[src/rtl/rv32i_pkg.sv]
// Shared RV32I load/store types used by the core and the data-memory bridge.
package rv32i;

  typedef enum logic {
    MEM_LOAD  = 1'b0,
    MEM_STORE = 1'b1
  } mem_op_e;

  typedef enum logic [1:0] {
    MASK_B = 2'd0,
    MASK_H = 2'd1,
    MASK_W = 2'd2
  } ram_mask_e;

  typedef enum logic [1:0] {
    ERR_NONE,
    ERR_MISALIGN,
    ERR_TIMEOUT
  } dmem_err_e;

  typedef enum logic [1:0] {
    DMEM_IDLE,
    DMEM_LO,
    DMEM_HI,
    DMEM_DONE
  } dmem_state_e;

endpackage

[src/rtl/rv32i_dmem_bridge_if.sv]
// Core load/store port plus 16-bit halfword RAM bus; slave = bridge view, master = core/RAM view.
interface rv32i_dmem_bridge_if #(
  parameter int ADDR_W = 22
);
  import rv32i::*;

  logic              req_valid;
  logic              req_ready;
  mem_op_e           req_op;
  ram_mask_e         req_mask;
  logic [31:0]       req_addr;
  logic [31:0]       req_wdata;

  logic              rsp_valid;
  dmem_err_e         rsp_err;
  logic [31:0]       rsp_rdata;

  logic              mem_req;
  logic              mem_we;
  logic [ADDR_W-1:0] mem_addr;
  logic [1:0]        mem_be;
  logic [15:0]       mem_wdata;
  logic              mem_ack;
  logic [15:0]       mem_rdata;

  modport slave (
    input  req_valid, req_op, req_mask, req_addr, req_wdata, mem_ack, mem_rdata,
    output req_ready, rsp_valid, rsp_err, rsp_rdata,
           mem_req, mem_we, mem_addr, mem_be, mem_wdata
  );

  modport master (
    output req_valid, req_op, req_mask, req_addr, req_wdata, mem_ack, mem_rdata,
    input  req_ready, rsp_valid, rsp_err, rsp_rdata,
           mem_req, mem_we, mem_addr, mem_be, mem_wdata
  );

endinterface

[src/rtl/rv32i_dmem_lane_align.sv]
// Combinational lane steering: byte enables, write halfword, alignment check and read merge.
module rv32i_dmem_lane_align
  import rv32i::*;
(
  input  ram_mask_e   mask,
  input  logic [1:0]  addr_lo,
  input  logic [31:0] wdata,
  input  logic        beat_hi,
  input  logic [15:0] mem_rdata,
  input  logic [15:0] lo_half,
  output logic [1:0]  be,
  output logic [15:0] wdata16,
  output logic        misalign,
  output logic [31:0] rdata
);

  always_comb begin
    be       = 2'b11;
    wdata16  = beat_hi ? wdata[31:16] : wdata[15:0];
    misalign = 1'b0;
    rdata    = 32'h0;
    unique case (mask)
      MASK_B: begin
        be      = addr_lo[0] ? 2'b10 : 2'b01;
        wdata16 = {2{wdata[7:0]}};
        rdata   = {24'h0, (addr_lo[0] ? mem_rdata[15:8] : mem_rdata[7:0])};
      end
      MASK_H: begin
        misalign = addr_lo[0];
        rdata    = {16'h0, mem_rdata};
      end
      MASK_W: begin
        misalign = |addr_lo;
        rdata    = beat_hi ? {mem_rdata, lo_half} : {16'h0, mem_rdata};
      end
      // Encoding 3 is not a legal access size; reject it rather than touch memory.
      default: misalign = 1'b1;
    endcase
  end

endmodule

[src/rtl/rv32i_dmem_bridge.sv]
// Executes one core load/store on a 16-bit RAM bus; B/H rsp at T+2, W at T+3 with zero-wait acks.
// One request in flight: req_ready only in IDLE; rsp_valid is a one-cycle pulse with no backpressure.
module rv32i_dmem_bridge
  import rv32i::*;
#(
  parameter int ADDR_W  = 22,
  parameter int TIMEOUT = 255
) (
  input  logic                clk,
  input  logic                reset_n,
  rv32i_dmem_bridge_if.slave  bus
);

  localparam int CNT_W = (TIMEOUT < 2) ? 1 : $clog2(TIMEOUT + 1);

  dmem_state_e       state_q, state_d;
  mem_op_e           op_q, op_d;
  ram_mask_e         mask_q, mask_d;
  logic [ADDR_W:0]   addr_q, addr_d;
  logic [31:0]       wdata_q, wdata_d;
  logic [15:0]       lo_q, lo_d;
  logic [CNT_W-1:0]  cnt_q, cnt_d;
  dmem_err_e         err_q, err_d;
  logic [31:0]       rdata_q, rdata_d;

  logic              in_idle, beat_act, beat_hi, expire;
  ram_mask_e         al_mask;
  logic [1:0]        al_addr, al_be;
  logic [15:0]       al_wdata;
  logic              al_misalign;
  logic [31:0]       al_rdata;

  assign in_idle  = (state_q == DMEM_IDLE);
  assign beat_hi  = (state_q == DMEM_HI);
  assign beat_act = (state_q == DMEM_LO) || beat_hi;

  // In IDLE the aligner looks at the incoming request so misalignment is known at accept.
  assign al_mask = in_idle ? bus.req_mask       : mask_q;
  assign al_addr = in_idle ? bus.req_addr[1:0]  : addr_q[1:0];

  rv32i_dmem_lane_align u_align (
    .mask      (al_mask),
    .addr_lo   (al_addr),
    .wdata     (wdata_q),
    .beat_hi   (beat_hi),
    .mem_rdata (bus.mem_rdata),
    .lo_half   (lo_q),
    .be        (al_be),
    .wdata16   (al_wdata),
    .misalign  (al_misalign),
    .rdata     (al_rdata)
  );

  assign expire = (TIMEOUT != 0) && beat_act && !bus.mem_ack &&
                  (32'(cnt_q) == 32'(TIMEOUT - 1));

  assign bus.req_ready = in_idle;
  assign bus.rsp_valid = (state_q == DMEM_DONE);
  assign bus.rsp_err   = err_q;
  assign bus.rsp_rdata = rdata_q;
  assign bus.mem_req   = beat_act;
  assign bus.mem_we    = beat_act && (op_q == MEM_STORE);
  assign bus.mem_addr  = beat_act ? (addr_q[ADDR_W:1] + ADDR_W'(beat_hi)) : '0;
  assign bus.mem_be    = beat_act ? al_be : 2'b00;
  assign bus.mem_wdata = bus.mem_we ? al_wdata : 16'h0;

  always_comb begin
    state_d = state_q;
    op_d    = op_q;
    mask_d  = mask_q;
    addr_d  = addr_q;
    wdata_d = wdata_q;
    lo_d    = lo_q;
    cnt_d   = cnt_q;
    err_d   = err_q;
    rdata_d = rdata_q;
    unique case (state_q)
      DMEM_IDLE: begin
        if (bus.req_valid) begin
          op_d    = bus.req_op;
          mask_d  = bus.req_mask;
          addr_d  = bus.req_addr[ADDR_W:0];
          wdata_d = bus.req_wdata;
          cnt_d   = '0;
          if (al_misalign) begin
            state_d = DMEM_DONE;
            err_d   = ERR_MISALIGN;
            rdata_d = 32'h0;
          end else begin
            state_d = DMEM_LO;
          end
        end
      end
      DMEM_LO, DMEM_HI: begin
        if (bus.mem_ack) begin
          cnt_d = '0;
          if (!beat_hi && (mask_q == MASK_W)) begin
            state_d = DMEM_HI;
            lo_d    = bus.mem_rdata;
          end else begin
            state_d = DMEM_DONE;
            err_d   = ERR_NONE;
            rdata_d = (op_q == MEM_LOAD) ? al_rdata : 32'h0;
          end
        end else if (expire) begin
          state_d = DMEM_DONE;
          err_d   = ERR_TIMEOUT;
          rdata_d = 32'h0;
        end else begin
          cnt_d = cnt_q + CNT_W'(1);
        end
      end
      DMEM_DONE: state_d = DMEM_IDLE;
      default:   state_d = DMEM_IDLE;
    endcase
  end

  always_ff @(posedge clk or negedge reset_n) begin
    if (!reset_n) begin
      state_q <= DMEM_IDLE;
      op_q    <= MEM_LOAD;
      mask_q  <= MASK_B;
      addr_q  <= '0;
      wdata_q <= '0;
      lo_q    <= '0;
      cnt_q   <= '0;
      err_q   <= ERR_NONE;
      rdata_q <= '0;
    end else begin
      state_q <= state_d;
      op_q    <= op_d;
      mask_q  <= mask_d;
      addr_q  <= addr_d;
      wdata_q <= wdata_d;
      lo_q    <= lo_d;
      cnt_q   <= cnt_d;
      err_q   <= err_d;
      rdata_q <= rdata_d;
    end
  end

endmodule

[src/flat_wrapper.sv]
// flat-port wrapper written by rule: the top's interface ports become plain ports
module rv32i_dmem_bridge_flat import rv32i::*;
#(
  parameter int ADDR_W  = 22,
  parameter int TIMEOUT = 255
)
  (clk, reset_n, bus_req_valid, bus_req_op, bus_req_mask, bus_req_addr, bus_req_wdata, bus_mem_ack, bus_mem_rdata, bus_req_ready, bus_rsp_valid, bus_rsp_err, bus_rsp_rdata, bus_mem_req, bus_mem_we, bus_mem_addr, bus_mem_be, bus_mem_wdata);
  rv32i_dmem_bridge_if #(.ADDR_W(ADDR_W)) bus_i ();
  input  logic clk;
  input  logic reset_n;
  input wire logic [$bits(bus_i.req_valid)-1:0] bus_req_valid;
  input wire logic [$bits(bus_i.req_op)-1:0] bus_req_op;
  input wire logic [$bits(bus_i.req_mask)-1:0] bus_req_mask;
  input wire logic [$bits(bus_i.req_addr)-1:0] bus_req_addr;
  input wire logic [$bits(bus_i.req_wdata)-1:0] bus_req_wdata;
  input wire logic [$bits(bus_i.mem_ack)-1:0] bus_mem_ack;
  input wire logic [$bits(bus_i.mem_rdata)-1:0] bus_mem_rdata;
  output wire logic [$bits(bus_i.req_ready)-1:0] bus_req_ready;
  output wire logic [$bits(bus_i.rsp_valid)-1:0] bus_rsp_valid;
  output wire logic [$bits(bus_i.rsp_err)-1:0] bus_rsp_err;
  output wire logic [$bits(bus_i.rsp_rdata)-1:0] bus_rsp_rdata;
  output wire logic [$bits(bus_i.mem_req)-1:0] bus_mem_req;
  output wire logic [$bits(bus_i.mem_we)-1:0] bus_mem_we;
  output wire logic [$bits(bus_i.mem_addr)-1:0] bus_mem_addr;
  output wire logic [$bits(bus_i.mem_be)-1:0] bus_mem_be;
  output wire logic [$bits(bus_i.mem_wdata)-1:0] bus_mem_wdata;
  assign bus_i.req_valid = bus_req_valid;
  assign bus_i.req_op = bus_req_op;
  assign bus_i.req_mask = bus_req_mask;
  assign bus_i.req_addr = bus_req_addr;
  assign bus_i.req_wdata = bus_req_wdata;
  assign bus_i.mem_ack = bus_mem_ack;
  assign bus_i.mem_rdata = bus_mem_rdata;
  assign bus_req_ready = bus_i.req_ready;
  assign bus_rsp_valid = bus_i.rsp_valid;
  assign bus_rsp_err = bus_i.rsp_err;
  assign bus_rsp_rdata = bus_i.rsp_rdata;
  assign bus_mem_req = bus_i.mem_req;
  assign bus_mem_we = bus_i.mem_we;
  assign bus_mem_addr = bus_i.mem_addr;
  assign bus_mem_be = bus_i.mem_be;
  assign bus_mem_wdata = bus_i.mem_wdata;
  rv32i_dmem_bridge #(.ADDR_W(ADDR_W), .TIMEOUT(TIMEOUT)) u_core (.clk(clk), .reset_n(reset_n), .bus(bus_i));
endmodule
[config.mk]
export PLATFORM = asap7
export DESIGN_NAME = rv32i_dmem_bridge_flat
export DESIGN_NICKNAME = d
export VERILOG_FILES = /design/src/rtl/rv32i_pkg.sv /design/src/rtl/rv32i_dmem_bridge_if.sv /design/src/rtl/rv32i_dmem_lane_align.sv /design/src/rtl/rv32i_dmem_bridge.sv /design/src/flat_wrapper.sv
export SDC_FILE = /design/constraint.sdc
export NUM_CORES = 1
export LEC_CHECK = 0
export BUFFER_PORTS_ARGS = -buffer_cell BUFx2_ASAP7_75t_R
export CORE_MARGIN = 3
export CORE_UTILIZATION = 45
export CORNER = TC
export DETAILED_ROUTE_END_ITERATION = 8
export GPL_TIMING_DRIVEN = 0
export HOLD_SLACK_MARGIN = 2.0
export PLACE_DENSITY_LB_ADDON = 0.12
export RECOVER_POWER = 50
export SETUP_SLACK_MARGIN = 40.0
export SYNTH_ARGS = -nofsm -noshare
export SYNTH_HDL_FRONTEND = slang
export SYNTH_SLANG_ARGS = --single-unit
export TNS_END_PERCENT = 50
[constraint.sdc]
# times in ps, capacitances in fF
create_clock -name clk -period 450 [get_ports clk]
set_input_delay 45 -clock clk [delete_from_list [all_inputs] [get_ports clk]]
set_output_delay 45 -clock clk [all_outputs]
set_load 2 [all_outputs]
======== Word level (Yosys, flattened, before mapping) ========
Index checks and enable logic that the tools add are counted.
cells by class
  equality and inequality tests ........... 12
  reductions and logical operators ........ 17
  add/sub/neg operators ................... 2
  muxes and demuxes ....................... 36
operator list
  operator                                               count
  2-to-1 mux 32 bit                                      7
  case mux 32 bit (3 select lines)                       1
  case mux 32 bit (2 select lines)                       1
  2-to-1 mux 16 bit                                      3
  2-to-1 mux 8 bit                                       4
  2-to-1 mux 2 bit                                       14
  adder 22 x 1 -> 22 bit                                 1
  2-to-1 mux 22 bit                                      1
  case mux 8 bit (2 select lines)                        1
  adder 8 x 1 -> 8 bit, second input constant            1
  equality test 2 bit, second input constant             4
  equality test 8 bit, second input constant             1
  inequality test 3 bit, second input constant           2
  case mux 2 bit (3 select lines)                        1
  AND reduction 3 bit                                    2
  AND reduction 5 bit                                    1
  equality test 2 x 1 -> 1 bit, second input constant    2
  logical AND 1 bit                                      4
  zero test 2 bit                                        2
  inequality test 2 bit, second input constant           2
  case mux 2 bit (2 select lines)                        1
  AND reduction 2 bit                                    2
  OR reduction 2 bit                                     2
  inequality test 3 x 2 -> 1 bit, second input constant  1
  other kinds (5)                                        6
storage, ports and cells
  register bits ........................... 118
  logic and storage cells ................. 76
  output and inout bits ................... 78

======== Depth between registers and ports, before layout ========
Gate-level depths: netlist (run 1).
  depth in word-level cells ............... 8
  gate-level depth with buffers ........... 9

======== Modules after synthesis ========
Synthesis (run 1) repeated with hierarchy kept, for this count alone.
second synthesis, totals
  cells, all modules ...................... 760
  area, all modules ....................... 101.827 um^2
modules (own cells, without submodules)
  module                 cells each  area an instance (um^2)  seq. area each (um^2)  times used
  rv32i_dmem_bridge      604         86.270                   44.731                 1
  rv32i_dmem_lane_align  156         15.557                   0.000                  1

======== Worst setup path after synthesis (run 1) ========
OpenSTA, ideal clock, no wires.
  path type ............................... reg-to-output
  start ................................... register u_core.addr_q[1]
  end ..................................... output bus_mem_addr[20]
  cell stages (with the launch flop) ...... 8
  data arrival time ....................... 354.3 ps
  path slack .............................. 50.7 ps
  cells stage by stage .................... DFFASRHQNx1 OR3x1 OR5x1 OR5x1 BUFx3 OR5x1 XOR2x2 AND2x4
on the way
  longest elaborated chain between the ends .. 2
RTL lines
  element                 RTL line                  text
  start, declared         rv32i_dmem_bridge.sv:19   logic [ADDR_W:0] addr_q, addr_d;
  start signal, assigned  rv32i_dmem_bridge.sv:133  addr_q <= addr_d;
  adder 22 x 1 -> 22 bit  rv32i_dmem_bridge.sv:63   assign bus.mem_addr = beat_act ? (addr_q[ADDR_W:1] + ADDR_W'(beat_hi)) : '0;
  2-to-1 mux 22 bit       rv32i_dmem_bridge.sv:63
  end, declared           flat_wrapper.sv:24        output wire logic [$bits(bus_i.mem_addr)-1:0] bus_mem_addr;
Every way passes these cells.

======== Worst setup path in the final report (run 1) ========
Ends and elaborated chain as after synthesis.

==> qor_table.md, run 1 <==
| Item | Value |
|---|---|
| Leakage power | 99.8 nW |
| Most common cell after layout, fill and taps aside | BUFx2_ASAP7_75t_R |
| Placed cells | 1000 |
| Gr usage total | 0.0771 |
| Via count of the routed design | 7886 |
| Total power per unit cell area | 15700 nW/um^2 |
| CTS tree | built |
| Buffer cell driving the clock tree root | BUFx4_ASAP7_75t_R |
| Crit start category | flop |
| Placement-stage worst setup slack | 14.0 ps |
| Routed wire length per instance | 2.22 um |
| Syn Area/Cell | 0.145 um^2 |
| Worst-path fanout max | 8 |
| Vert. Die Dim | 20.2 um |
| Data required time at the worst endpoint | 405 ps |
| Worst EP arrival | 420 ps |
| Highest clock rate | 2.15 GHz |
| Ratio of cells with drive above 1 in the final layout | 0.441 |
| Count of buffers inserted at the top-level ports | 155 |
| DRC viols | 0 |
| Area inside the core boundary | 194 um^2 |
| Initial core utilization | 0.465 |
| Endpoints failing setup | 5 |
| Via-per-instance ratio | 6.58 |
| Total power of the final layout | 2.06 mW |
| DRT Pass-1 Iters | 4 |
| Type of destination of the critical path | primary output |
| Slack of the critical path | -15.2 ps |
| Most frequent cells in the layout | BUFx2_ASAP7_75t_R, DFFASRHQNx1_ASAP7_75t_R, TIEHIx1_ASAP7_75t_R, AO21x1_ASAP7_75t_R, NOR2x1_ASAP7_75t_R |
| Layout Nets | 1171 |
| DRC marker count from the first detailed-route iteration | 218 |
| Status | complete, but fails checks |
| Num CTS Buffers | 17 |
| Maxcap violations | 0 |
| Maximum resistive drop on vdd | 4.50 mV |
| Number of cells produced by synthesis | 624 |
| Global-route wire length before repair | 4000 um |
| Clock latency reported for the late side of the worst-skew pair | 82 ps |
| Number of synthesized register bits | 118 |
| Setup repair after global routing missed its margin | yes |
| Share of the yosys chip area belonging to registers | 0.495 |
| Pin count of the biggest net entering global routing | 53 |
| Final Cycle Share | 1.03 |
| Hold crit path type | input port to flop |
| Clock transition at the registers of the reported paths | 14 ps |
| Actual slew at the worst max-slew pin | 275 ps |
| Final hold viol count | 0 |
| Worst Skew | 4.93 ps |
| Top-level I/O count | 165 |
| Final Max Tran Viols | 0 |
| Number of clock sinks seen by CTS | 118 |
| Fill cell instance count of the final layout | 1003 |
| Antenna Nets Post-Route | 0 |
| Yosys Warn Count | 1 |
| HPWL Detailed | 1970 um |
| Via count of the first global-routing pass | 7434 |
| Non-filler instance count after layout | 1199 |
| Die width | 20.2 um |
| Routability Congestion | 0.576 |
| DRT Wirelength | 2660 um |
| Classification of the worst setup path | flop to primary output |
| Layout-stage area growth over the synthesis result | 45.1% |
| # rows | 51 |
| Violations in the final reports | negative setup slack |
| Slew margin rel. | 0.141 |
| H-tree levels | 4 |
| Floorplan die area | 407 um^2 |
| Shortest period the worst path allows | 465 ps |
| Count of distinct cell types in the synthesized netlist | 29 |
| Number of buffers on the longest clock path | 2 |
| Mapped cell area | 90.3 um^2 |
| Total congestion overflow | 0 |
| Antenna diode count | 0 |
## kinds of logic (layout without fill, tap and decap cells)
logic type,count (synthesis),after routing,share of synthesized area
simple gates,201,201,0.200
compound gates,182,182,0.216
xor+xnor,13,13,0.0231
other cells,1,118,0.000484
flops,118,118,0.495
buf+inv,109,465,0.0655
## through the flow
step | util | setup TNS (ps) | cell area (um^2) | hold slack [ps]
final | 0.676 | -36.6 | 131 | 6.16
after global routing | 0.676 | -96.4 | 131 | 2.18
after CTS | 0.663 | -60.7 | 129 | 2.66
after detailed placement | 0.570 | 0 | 111 | 58.8
after global placement | 0.565 | 0 | 110 | 58.9
after floorplan | - | 0 | 95.5 | 23.8
## Yosys cell counts, drive strengths merged
master,n,area [um^2]
DFFASRHQN,118,44.7
AO221,1,0.146
AND3,25,2.19
OA21,6,0.612
AO32,24,2.80
AND5,1,0.117
XOR2,11,1.76
OR5,6,0.700
NOR3,1,0.160
BUF,39,2.86
OR4,5,0.510
AND4,1,0.102
OR2,15,1.31
AO22,13,1.71
OAI21,18,2.10
AOI21,6,0.700
NOR2,80,7.00
AND2,15,1.43
AOI211,2,0.350
NAND2,28,2.45
INV,70,3.06
AO21,84,7.35
OR3,24,2.10
OA211,20,2.33
AO222,8,1.40
TIEHI,1,0.0437
XNOR2,2,0.321
## state kept, by name, summed over array words and instances (netlist names)
name                  flops
u_core.lo_q              16
u_core.addr_q            23
u_core.bus.rsp_rdata     32
u_core.cnt_q              8
u_core.wdata_q           32
u_core.bus.rsp_err        2
u_core.op_q               1
u_core.state_q            2
u_core.mask_q             2
## critical path, stage by stage (launching register included)
cell and delay (ps):
DFFASRHQNx1_ASAP7_75t_R 62, OR3x1_ASAP7_75t_R 36, OR5x1_ASAP7_75t_R 46, OR5x1_ASAP7_75t_R 45
BUFx3_ASAP7_75t_R 26, OR5x1_ASAP7_75t_R 49, XOR2x2_ASAP7_75t_R 37, AND2x4_ASAP7_75t_R 19
BUFx6f_ASAP7_75t_R 16
## path summary, 6_finish.rpt
check	slack, ps	start	cells past startpoint	end
min in group asynchronous	29	reset_n	4	u_core.cnt_q[2]
setup reg to reg	55	u_core.state_q[0]	8	u_core.bus.rsp_rdata[30]
hold reg to reg	59	u_core.bus.rsp_rdata[15]	1	u_core.bus.rsp_rdata[15]
hold / removal	6	bus_mem_rdata[3]	3	u_core.lo_q[3]
max in group asynchronous	209	reset_n	5	u_core.addr_q[9]
setup / recovery	-15	u_core.addr_q[1]	8	bus_mem_addr[20]
## layout make-up
type	count	area [um^2]	share of cell area
timing repair buffer	324	26.1	0.199
buffer	39	3.57	0.0272
tap	102	2.97	0.0227
sequential	118	44.7	0.341
tie	118	5.16	0.0394
multi-input combinational	396	40.4	0.308
clock inverter	6	0.437	0.00334
inverter	70	3.12	0.0238
clock buffer	26	4.65	0.0355
## per-layer routing
metal / wire length [um] / vias up / GRT usage / part of all wire
M1: - / 2949 / - / -
M2: 869 / 4266 / 0.153 / 0.33
M3: 1250 / 555 / 0.150 / 0.47
M4: 355 / 116 / 0.0405 / 0.13
M5: 188 / 0 / 0.0357 / 0.071
M6: 0 / 0 / 0 / 0
M7: 0 / - / 0 / 0
## power breakdown
| group | internal [mW] | total [mW] | switching, mW |
|---|---|---|---|
| clock network | 0.213 | 0.339 | 0.127 |
| logic | 0.581 | 1.14 | 0.557 |
| registers | 0.465 | 0.579 | 0.114 |
| total | 1.26 | 2.06 | 0.797 |
## repair_timing
action | in CTS | in global routing
gates resized for setup | 51 | 51
endpoints found under the hold margin | 114 | 7
gates cloned | 0 | 1
hold buffers | 131 | 6
pin swaps | 24 | 23
setup buffers | 21 | 8
setup endpoints to repair | 36 | 41
(Power assumes the default switching activity.)
==> run 2: changes to the inputs <==
- ABC_CLOCK_PERIOD_IN_PS: not set -> 450
- TNS_END_PERCENT: 50 -> 100
==> run 2 against run 1 <==
The run still ends with negative setup slack unresolved. Maximum frequency decreased by 0.43%. Design area increased by 2.0%. Flip-flop and latch count unchanged. Global-route usage about the same. First-iteration DRC count decreased by 1.4%. Sequential power about the same. Core utilization increased by 1.3 points. Clock skew decreased by 0.083 ps. Final cell count increased by 1.1%. Sequential share of layout area decreased by 0.65 points. Combinational power increased by 5%. Highest routed layer unchanged.
==> qor_table.md, run 2 (synthesized netlist as in run 1, its figures left out) <==
| Item | Value | vs previous |
|---|---|---|
| Most common cell after layout, fill and taps aside | BUFx2_ASAP7_75t_R |  |
| Setup repair after global routing missed its margin | yes |  |
| Status | complete, but fails checks |  |
| Final Cycle Share | 1.04 | +0.00444 |
| Classification of the worst setup path | flop to primary output |  |
| Count of buffers inserted at the top-level ports | 155 | unchanged |
| Non-filler instance count after layout | 1212 | +1.1% |
| Layout-stage area growth over the synthesis result | 48.0% |  |
| Routed wire length per instance | 2.22 um | +0.12% |
| Pin count of the biggest net entering global routing | 53 | unchanged |
| Worst Skew | 4.85 ps | -0.0827 ps |
| Via-per-instance ratio | 6.57 | about the same |
| Die width | 20.2 um | unchanged |
| Type of destination of the critical path | primary output |  |
| Startpoint of the worst register-to-register path | u_core.state_q[1] |  |
| Maximum resistive drop on vdd | 4.69 mV | +4.2% |
| Fraction of M4 tracks used by global routing | 0.0405 | unchanged |
| Maxcap violations | 0 | unchanged |
| CTS tree | built |  |
| Gr usage total | 0.0771 | about the same |
| Floorplan die area | 407 um^2 | unchanged |
| Depth of the worst register-to-register path | 11 | +3 |
| Final hold viol count | 0 | unchanged |
| Total power per unit cell area | 15900 nW/um^2 | +1.3% |
| Via count of the routed design | 7968 | +1.0% |
| Data required time at the worst endpoint | 405 ps | about the same |
| Clock latency reported for the late side of the worst-skew pair | 82 ps | about the same |
| Final Max Tran Viols | 0 | unchanged |
| First element of the critical path | u_core.state_q[0] |  |
| Number of clock sinks seen by CTS | 118 | unchanged |
| DRC viols | 0 | unchanged |
| # rows | 51 | unchanged |
| Buffer cell driving the clock tree root | BUFx4_ASAP7_75t_R |  |
| Shortest period the worst path allows | 467 ps | +2.00 ps |
| Leakage power | 104 nW | +4.4% |
| H-tree levels | 4 | unchanged |
| DRT Pass-1 Iters | 5 | +1 |
| Placed cells | 1000 | unchanged |
| Top-level I/O count | 165 | unchanged |
| Area inside the core boundary | 194 um^2 | unchanged |
| Highest clock rate | 2.14 GHz | -0.43% |
| DRC marker count from the first detailed-route iteration | 215 | -1.4% |
| Worst-path fanout max | 8 | unchanged |
| Endpoints failing setup | 5 | unchanged |
| Slack of the critical path | -17.2 ps | -2.00 ps |
| Ratio of cells with drive above 1 in the final layout | 0.453 | +0.0119 |
| Vert. Die Dim | 20.2 um | unchanged |
| Cell depth of the worst min-delay path | 3 | unchanged |
| Antenna Nets Post-Route | 0 | unchanged |
| Grt peak-use layer | M2 |  |
| Most frequent cells in the layout | BUFx2_ASAP7_75t_R, DFFASRHQNx1_ASAP7_75t_R, TIEHIx1_ASAP7_75t_R, AO21x1_ASAP7_75t_R, NOR2x1_ASAP7_75t_R |  |
| Hold crit path type | input port to flop |  |
| Crit start category | flop |  |
| Slew margin rel. | 0.166 | +0.0258 |
| Total placed instance area | 111 um^2 | unchanged |
| Worst EP arrival | 422 ps | +2 ps |
| Actual slew at the worst max-slew pin | 267 ps | -8.25 ps |
| Global-route wire length before repair | 4010 um | about the same |
| HPWL Detailed | 1970 um | unchanged |
| Initial core utilization | 0.465 | unchanged |
| Global-route M3 utilization | 0.150 | about the same |
| Worst reg-to-reg setup slack | 54 ps | about the same |
| DRT Wirelength | 2690 um | +1.2% |
| Via count of the first global-routing pass | 7428 | -0.081% |
| Hold path endpoint | u_core.addr_q[1] |  |
| Fin area | 134 um^2 | +2.0% |
| Num CTS Buffers | 17 | unchanged |
| Worst Hold Launch | bus_req_addr[1] |  |
| Clock transition at the registers of the reported paths | 14 ps | about the same |
| Layout Nets | 1184 | +1.1% |
| Total congestion overflow | 0 | unchanged |
| Violations in the final reports | negative setup slack |  |
| Worst r2r dst | u_core.bus.rsp_rdata[7] |  |
| Number of buffers on the longest clock path | 2 | unchanged |
| Routability Congestion | 0.576 | unchanged |
| Antenna diode count | 0 | unchanged |
| Grt M2 use | 0.153 | +0.000171 |
## run 2: report_power, final
group	switching [mW]	leakage, nW	internal, mW
registers	0.115	19.3	0.465
logic	0.576	77.7	0.629
clock network	0.126	7.23	0.213
total	0.817	104	1.31
## run 2: worst max path at each step
stage	end	slack, ps	cells after the start
2_1_floorplan	bus_mem_addr[20]	51	7
3_3_place_gp	bus_mem_addr[21]	14	8
3_5_place_dp	bus_mem_addr[21]	14	8
4_1_cts	bus_mem_addr[21]	-21	8
5_1_grt	bus_mem_addr[20]	-29	8
6_report	bus_mem_addr[20]	-17	8
## run 2: through the flow
stage          setup TNS (ps)  power, mW  utilization  hold slack, ps  worst slack, ps
6_report                -46.6       2.12        0.689            5.82            -17.2
5_1_grt                  -104       2.20        0.689            2.18            -28.8
4_1_cts                 -60.7       1.99        0.664            2.66            -20.8
3_5_place_dp                0       1.54        0.570            58.8             14.0
3_3_place_gp                0       1.53        0.565            58.9             13.8
2_1_floorplan               0       1.29            -            23.8             50.7
## run 2: worst max-delay path, stage by stage (launching register included)
cell and delay [ps]:
DFFASRHQNx1_ASAP7_75t_R 62, INVx1_ASAP7_75t_R 25, OR5x1_ASAP7_75t_R 58, OR5x1_ASAP7_75t_R 45
BUFx3_ASAP7_75t_R 26, OR5x1_ASAP7_75t_R 49, XOR2x2_ASAP7_75t_R 37, AND2x4_ASAP7_75t_R 19
BUFx6f_ASAP7_75t_R 16
## run 2: routing by layer
metal / routed length, um / part of all wire
M7: 0 / 0
M6: 0 / 0
M5: 194 / 0.072
M4: 357 / 0.13
M3: 1260 / 0.47
M2: 887 / 0.33
## run 2: area by class of cell
class                           instances  area [um^2]
Multi-Input combinational cell        396         40.8
Inverter                               70         3.19
Tie cell                              118         5.16
Fill cell                             998         60.4
Clock buffer                           26         4.65
Clock inverter                          6        0.437
Sequential cell                       118         44.7
Timing Repair Buffer                  337         27.8
Tap cell                              102         2.97
Buffer                                 39         3.98
## run 2: what timing repair did
action | in CTS | in global routing
pin swaps | 24 | 22
endpoints found under the setup margin | 36 | 51
setup buffers | 22 | 20
cloned | 0 | 1
endpoints found under the hold margin | 114 | 7
resized for setup | 56 | 78
hold buffers | 131 | 6
